File: src/rtl/dmem_arb_pkg.sv
// dmem_arb_pkg: arbiter FSM encoding, starvation-limit
// default and starve-counter width helper.
package dmem_arb_pkg;

  typedef enum logic {
    PIPE_PRI  = 1'b0,
    DMA_FORCE = 1'b1
  } arb_state_t;

  localparam int STARVE_LIMIT_DEF = 4;

  function automatic int starve_cnt_w(input int limit);
    return $clog2(limit + 1);
  endfunction

  localparam int STARVE_CNT_W =
    starve_cnt_w(STARVE_LIMIT_DEF);

endpackage

File: src/rtl/dmem_arb_starve_guard.sv
// dmem_arb_starve_guard: counts consecutive denied DMA cycles.
// Ports: clk, reset, dma_req, dma_gnt in; force_next out
// (counter reaches STARVE_LIMIT at the coming edge).
module dmem_arb_starve_guard
  import dmem_arb_pkg::*;
#(
  parameter int STARVE_LIMIT = STARVE_LIMIT_DEF,
  parameter int CW           = STARVE_CNT_W
) (
  input  logic clk,
  input  logic reset,
  input  logic dma_req,
  input  logic dma_gnt,
  output logic force_next
);

  localparam logic [CW-1:0] LIM = CW'(STARVE_LIMIT);

  logic [CW-1:0] cnt;
  logic [CW-1:0] cnt_d;

  // Saturating count of denied cycles; any grant or a
  // dropped request restarts the wait from zero.
  always_comb begin
    cnt_d = '0;
    if (dma_req && !dma_gnt) begin
      cnt_d = (cnt == LIM) ? cnt : cnt + 1'b1;
    end
  end

  // Looking at the next value lets the forced grant land in
  // the same cycle the registered count reaches the limit.
  assign force_next = (cnt_d == LIM);

  always_ff @(posedge clk) begin
    if (reset) begin
      cnt <= '0;
    end else begin
      cnt <= cnt_d;
    end
  end

endmodule

File: src/rtl/dmem_port_arbiter.sv
// dmem_port_arbiter: shares the D-MEM port between the MEM
// stage (priority) and a DMA/debug requester.
// Ports: pipe_* (MEM stage, combinational load data),
// dma_* (held request, registered read data), mem_* (array).
// Define DMEM_ARB_FAIRNESS_EN for the starvation guard;
// otherwise the pipeline has strict priority.
module dmem_port_arbiter
  import dmem_arb_pkg::*;
#(
  parameter int DBITS        = 32,
  parameter int WORDBITS     = 2,
  parameter int STARVE_LIMIT = STARVE_LIMIT_DEF
) (
  input  logic             clk,
  input  logic             reset,
  input  logic             pipe_req,
  input  logic             pipe_we,
  input  logic [DBITS-1:0] pipe_addr,
  input  logic [DBITS-1:0] pipe_wdata,
  output logic [DBITS-1:0] pipe_rdata,
  output logic             pipe_stall,
  input  logic             dma_req,
  input  logic             dma_we,
  input  logic [DBITS-1:0] dma_addr,
  input  logic [DBITS-1:0] dma_wdata,
  output logic             dma_gnt,
  output logic             dma_rvalid,
  output logic [DBITS-1:0] dma_rdata,
  output logic [DBITS-1:0] mem_addr,
  output logic             mem_we,
  output logic [DBITS-1:0] mem_wdata,
  input  logic [DBITS-1:0] mem_rdata
);

  if (WORDBITS < 0 || WORDBITS >= DBITS
      || STARVE_LIMIT < 1) begin : g_bad_cfg
    $error("dmem_port_arbiter: bad parameters");
  end

  logic pipe_gnt;

`ifdef DMEM_ARB_FAIRNESS_EN

  arb_state_t state;
  logic       force_next;

  dmem_arb_starve_guard #(
    .STARVE_LIMIT (STARVE_LIMIT),
    .CW           (starve_cnt_w(STARVE_LIMIT))
  ) u_guard (
    .clk        (clk),
    .reset      (reset),
    .dma_req    (dma_req),
    .dma_gnt    (dma_gnt),
    .force_next (force_next)
  );

  // Grants are held off entirely while reset is high.
  always_comb begin
    pipe_gnt = 1'b0;
    dma_gnt  = 1'b0;
    if (!reset) begin
      unique case (1'b1)
        state == PIPE_PRI: begin
          pipe_gnt = pipe_req;
          dma_gnt  = dma_req && !pipe_req;
        end
        state == DMA_FORCE: begin
          dma_gnt  = dma_req;
          pipe_gnt = pipe_req && !dma_req;
        end
        default: ;
      endcase
    end
  end

  assign pipe_stall = pipe_req && dma_gnt;

  // A forced grant lasts one cycle; we only enter it when
  // the pipeline is the one doing the denying.
  always_ff @(posedge clk) begin
    if (reset) begin
      state <= PIPE_PRI;
    end else begin
      unique case (state)
        PIPE_PRI:
          state <= (pipe_req && force_next)
                 ? DMA_FORCE : PIPE_PRI;
        DMA_FORCE: state <= PIPE_PRI;
        default:   state <= PIPE_PRI;
      endcase
    end
  end

`else

  // Strict priority: DMA only gets idle pipeline cycles.
  assign pipe_gnt   = !reset && pipe_req;
  assign dma_gnt    = !reset && dma_req && !pipe_req;
  assign pipe_stall = 1'b0;

`endif

  always_comb begin
    mem_addr  = '0;
    mem_we    = 1'b0;
    mem_wdata = '0;
    unique case (1'b1)
      pipe_gnt: begin
        mem_addr  = pipe_addr;
        mem_we    = pipe_we;
        mem_wdata = pipe_wdata;
      end
      dma_gnt: begin
        mem_addr  = dma_addr;
        mem_we    = dma_we;
        mem_wdata = dma_wdata;
      end
      default: ;
    endcase
  end

  assign pipe_rdata = pipe_gnt ? mem_rdata : '0;

  // DMA load data is captured at the grant edge and kept
  // until the next DMA load.
  always_ff @(posedge clk) begin
    if (reset) begin
      dma_rvalid <= 1'b0;
      dma_rdata  <= '0;
    end else begin
      dma_rvalid <= dma_gnt && !dma_we;
      if (dma_gnt && !dma_we) begin
        dma_rdata <= mem_rdata;
      end
    end
  end

endmodule

File: config.mk
export PLATFORM = asap7
export DESIGN_NAME = dmem_port_arbiter
export DESIGN_NICKNAME = d
export VERILOG_FILES = /design/src/rtl/dmem_arb_pkg.sv /design/src/rtl/dmem_arb_starve_guard.sv /design/src/rtl/dmem_port_arbiter.sv
export SDC_FILE = /design/constraint.sdc
export NUM_CORES = 1
export LEC_CHECK = 0
export BUFFER_PORTS_ARGS = -buffer_cell BUFx2_ASAP7_75t_R
export CORE_MARGIN = 1
export CORE_UTILIZATION = 44
export CORNER = TC
export CTS_CLUSTER_SIZE = 28
export DETAILED_ROUTE_END_ITERATION = 10
export PLACE_DENSITY = 0.88
export SYNTH_ARGS = -nofsm -noshare
export SYNTH_HDL_FRONTEND = slang
export SYNTH_HIERARCHICAL = 1
export SYNTH_MINIMUM_KEEP_SIZE = 0
export SYNTH_SLANG_ARGS = --single-unit
File: constraint.sdc
# times in ps, capacitances in fF
create_clock -name clk -period 416 [get_ports clk]
set_clock_uncertainty 5 [all_clocks]
set_input_delay 62.4 -clock clk [delete_from_list [all_inputs] [get_ports clk]]
set_output_delay 62.4 -clock clk [all_outputs]
set_load 10 [all_outputs]
==> results of run 1 <==
## per-layer routing
| layer | GRT usage | share of wire | vias up |
|---|---|---|---|
| M7 | 0 | 0 | - |
| M6 | 0 | 0 | 0 |
| M5 | 0.0701 | 0.094 | 0 |
| M4 | 0.0665 | 0.16 | 150 |
| M3 | 0.235 | 0.42 | 523 |
| M2 | 0.269 | 0.32 | 2492 |
| M1 | - | - | 1979 |
## stage by stage
| step | setup WS, ps | utilization | cells | power, mW |
|---|---|---|---|---|
| detailed placement | 86.2 | 0.668 | 745 | 0.292 |
| global placement | 89.2 | 0.668 | 745 | 0.291 |
| floorplan | 154 | - | 420 | 0.243 |
| finish | 81.6 | 0.677 | 752 | 0.361 |
| global route | 76.2 | 0.677 | 752 | 0.370 |
| CTS | 85.9 | 0.677 | 752 | 0.362 |
## where the power goes
part           internal, mW  switching, mW
logic                0.0706          0.117
registers            0.0992        0.00132
clock network        0.0404         0.0322
## worst max-delay path by stage
| stage | slack (ps) | start | cells after the start | to |
|---|---|---|---|---|
| 3_5_place_dp | 86 | pipe_req | 6 | mem_wdata[5] |
| 6_report | 82 | pipe_req | 5 | mem_wdata[26] |
| 3_3_place_gp | 89 | pipe_req | 6 | mem_wdata[19] |
| 5_1_grt | 76 | pipe_req | 6 | mem_wdata[20] |
| 2_1_floorplan | 154 | reset | 4 | dma_gnt |
| 4_1_cts | 86 | pipe_req | 6 | mem_wdata[5] |
## cells in the mapped netlist
library cell / n
OR5x1: 1
BUFx6f: 5
TIELOx1: 1
BUFx3: 11
OA211x2: 31
AND2x2: 65
OA21x2: 65
OAI21x1: 1
BUFx2: 32
INVx1: 37
INVx2: 1
BUFx4f: 4
OR2x2: 1
AND3x1: 99
INVx4: 1
DFFHQNx1: 33
OR4x1: 32
## logic make-up (layout without fill, tap and decap cells)
kind of cell           after synthesis  after routing  share of synthesized area
buffers and inverters               91            351                      0.142
AND/OR/NAND/NOR                    198            198                      0.404
AO/OA/AOI/OAI                       97             97                      0.235
other                                1              1                   0.000992
flip-flops                          33             33                      0.218
## cell type report
cell class	count	area (um2)	share of cell area
Clock buffer	7	0.919	0.0140
Inverter	39	1.79	0.0274
Multi-Input combinational cell	295	28.2	0.431
Sequential cell	33	9.62	0.147
Tap cell	72	2.10	0.0321
Tie cell	1	0.0437	0.000669
Timing Repair Buffer	305	22.7	0.348
## critical path: stages
cell and delay (ps):
BUFx3 17, BUFx6f 52, AND2x2 50, OA21x2 24, BUFx2 35
## state kept, by name, indices dropped and copies added (netlist names)
| signal | flops |
|---|---|
| dma_rdata | 32 |
| dma_rvalid | 1 |
==> impl_metrics.toml, run 1 <==
[detailed_routing]
wl_m2_um = 514
wl_m3_um = 679
drtAntennaViolNets = 0
wirelength_um = 1610
via_per_inst = 6.84
vias = 5144
firstDrtPassIters = 4
drc = 0
wire_per_inst_um = 2.13
m4_length_um = 258
drt-initial-drc-count = 210

[job]
drv_cap = 0

[placement]
placed_area_um2 = 64.5
dp_hpwl_um = 1280
routabilityCongestion = 0.567
port_buffers = 296

[die]
die_h_um = 12.0
ioPinCount = 298
die_x_um = 12.0
fp.coreArea_um2 = 96.6
rows = 36
die-area_um2 = 144
initial_core_util = 0.457

[worst_setup_path]
end_kind = "output pin"
r2r_cells = 2
rr_endpoint = "dma_rdata[19]"
required_ps = 349
rrSetupSlack_ps = 303
critical_path_class = "in2out"
r2r-start = "dma_rdata[19]"
path_max_fanout = 130
crit_arrival_ps = 267
start_kind = "primary input"

[hold_path]
min_path_type = "in2reg"
hold_path_startpoint = "reset"
whs_path_depth = 3
whs_endpoint = "dma_rvalid"

[logic_synthesis]
synth.area.top_cells = "DFFHQNx1, AND3x1, OA21x2"
synthDistinctLibCells = 17
yosysWarnings = 32
synth_cells = 420
ys_ff_latch = 33
avgSynthCellArea_um2 = 0.105
netlist_area_um2 = 44.1
yosys.area.top_type_share = 0.218
synth_top_cell_by_area = "DFFHQNx1"
seq_area_frac_synth = 0.218
syn_nets = 586

[finish]
design_area_um2 = 65.4
drive_gt1_frac = 0.701
fin_nets = 846
mostFrequentLayoutCell = "BUFx2"
n_fill_cell = 562
antenna_cells = 0
mostFrequentLayoutCells = "BUFx2, AND3x1, AND2x2, OA21x2, INVx1"
syn2layout_area_growth_pct = 48.3

[clock_network]
h-tree-depth = 2
cts_tree = "done"
ctsHoldBuffers = 0
clkTransAtPathRegs_ps = 33
insertion_delay_ps = 51
cts_root_buffer = "BUFx2"
postCtsSetupRepairBufs = 0
cts.repair.resized = 0
cts.sinks = 33
cts-buffers-inserted = 5
clock_path_buffers = 2

[sta]
worst_hold_slack_ps = 27.6
tightest_slew_ps = 160
fin_tns_setup_ps = 0
post-route-period-util = 0.804
maxSlewHeadroom = 0.500
slew_viol_final = 0
period_needed_ps = 334
hold_viol = 0
fmax_mhz = 2990
final-setup-viol-count = 0
rsz0062_at_grt = "false"

[outcome]
status = "completed"

[global_route]
grt_pass1_vias = 4892
grt_usage = 0.130
grt_pass1_wl_um = 2480
gr-total-overflow = 0
grt_max_degree = 131

[power]
p_leak_nw = 64.2
peakVddDrop_uv = 2060
powerDensity_nw_per_um2 = 5520
Power figures use the tool's default switching activity.
==> inputs of run 2 (changes only) <==
- CORE_UTILIZATION: 44 -> 37
- PLACE_DENSITY: 0.88 -> 0.79
- clock period: 416 -> 281 ps (I/O delays scaled with it)
==> run 2 against run 1 <==
  * The run now ends with negative setup slack unresolved
  * Combinational power rose by 48%
  * Worst setup slack got worse by 82 ps
  * Global-route usage fell by 2.6 points
  * Routed wire length fell by 4.2%
  * Die area rose by 16%
  * Non-clock buffer count rose by 2
  * Critical endpoint is now mem_addr[4]
  * Highest routed layer unchanged
==> impl_metrics.toml, run 2 (synthesis results as in run 1) <==
[finish]
final_core_util = 0.561
drive_gt1_frac = 0.702
largest-register = "dma_rdata"
mostFrequentLayoutCells = "BUFx2, AND3x1, AND2x2, OA21x2, INVx1"
fin_nets = 848
fin_cells = 762
syn2layout_area_growth_pct = 49.1
reg_top3 = "dma_rdata (32), dma_rvalid (1)"
antenna_cells = 0
design_area_um2 = 65.8
mostFrequentLayoutCell = "BUFx2"
largest_reg_flops = 32

[sta]
worst_hold_slack_ps = 11.2
layout_setup_ws_ps = -0.463
final-setup-viol-count = 2
post-route-period-util = 1.00
slew_viol_final = 0
fmax_mhz = 3550
rsz0062_at_grt = "false"
tightest_slew_ps = 124
hold_viol = 0
period_needed_ps = 281
fin_tns_setup_ps = -0.482
maxSlewHeadroom = 0.614

[power]
switchingPower_mw = 0.219
powerDensity_nw_per_um2 = 7820
power.share.sequential = 0.291
totalPowerFinal_mw = 0.514
internal_power_mw = 0.296
combPwrFrac = 0.542
pwr-share-clk = 0.167
p_sw_frac = 0.425
p_leak_nw = 64.3
peakVddDrop_uv = 2910

[global_route]
grt_pass1_wl_um = 2300
grt_max_degree = 131
gr-total-overflow = 0
grt_usage = 0.104
grt_pass1_vias = 4782

[clock_network]
cts-buffers-inserted = 5
clkTransAtPathRegs_ps = 19
cts.sinks = 33
postCtsSetupRepairBufs = 0
ctsHoldBuffers = 0
insertion_delay_ps = 53
cts_root_buffer = "BUFx4"
cts.repair.resized = 0
h-tree-depth = 2
clock_path_buffers = 2
cts_tree = "done"

[detailed_routing]
drtAntennaViolNets = 0
highest_layer = "M5"
drt-initial-drc-count = 91
firstDrtPassIters = 4
drc = 0
wire_per_inst_um = 2.02
m4_length_um = 289
wl_m2_um = 488
wirelength_um = 1540
via_per_inst = 6.64
wl_m3_um = 634
vias = 5056

[die]
ioPinCount = 298
initial_core_util = 0.376
die_h_um = 12.9
fp.coreArea_um2 = 117
rows = 40
die-area_um2 = 167
die_x_um = 12.9

[placement]
placed_area_um2 = 65.1
routabilityCongestion = 0.554
dp.cells = 755
place_ws_ps = 16.7
port_buffers = 296
dp_hpwl_um = 1220

[worst_setup_path]
cp_top_family = "buffers and inverters"
end_kind = "output pin"
crit_arrival_ps = 234
cp_cell_sequence = "BUFx3 > BUFx10 > AND2x2 > OA21x2 > BUFx2"
path_max_fanout = 130
critical_path_class = "in2out"
critical_path_buf_inv_count = 3
max_stage_delay_ps = 46
slowest_stage = "AND2x2"
start_kind = "primary input"
required_ps = 234
rrSetupSlack_ps = 171

[outcome]
status = "finished, violations left"
violations = "negative setup slack"

[hold_path]
min_path_type = "in2reg"

[job]
drv_cap = 0
==> run 2: power by group through the flow <==
stage          clock network, mW  logic (mW)  registers [mW]
2_1_floorplan                  0       0.204           0.155
3_3_place_gp                   0       0.277           0.155
3_5_place_dp                   0       0.279           0.155
4_1_cts                   0.0871       0.279           0.150
5_1_grt                   0.0908       0.287           0.150
6_report                  0.0858       0.279           0.150
==> run 2: final timing paths <==
check,depth (start not counted),end,from
worst max-delay path,5,mem_addr[4],pipe_req
worst min-delay path,3,dma_rvalid,reset
worst max register to register,2,dma_rdata[19],dma_rdata[19]
worst min register to register,2,dma_rdata[19],dma_rdata[19]
==> run 2: final cells by class <==
type | instances | area (um2)
Clock buffer | 7 | 0.700
Multi-Input combinational cell | 295 | 28.2
Tap cell | 80 | 2.33
Inverter | 39 | 1.79
Timing Repair Buffer | 307 | 23.1
Tie cell | 1 | 0.0437
Fill cell | 653 | 51.5
Sequential cell | 33 | 9.62
==> run 2: tightest hold or removal path, cell delays in order <==
cell and delay, ps:
BUFx2 18, OR4x1 17, INVx1 7
==> run 2: routing by layer <==
metal	global-route usage	vias to the layer above
M1	-	1983
M2	0.223	2430
M3	0.184	495
M4	0.0623	148
M5	0.0445	0
M6	0	0
M7	0	-
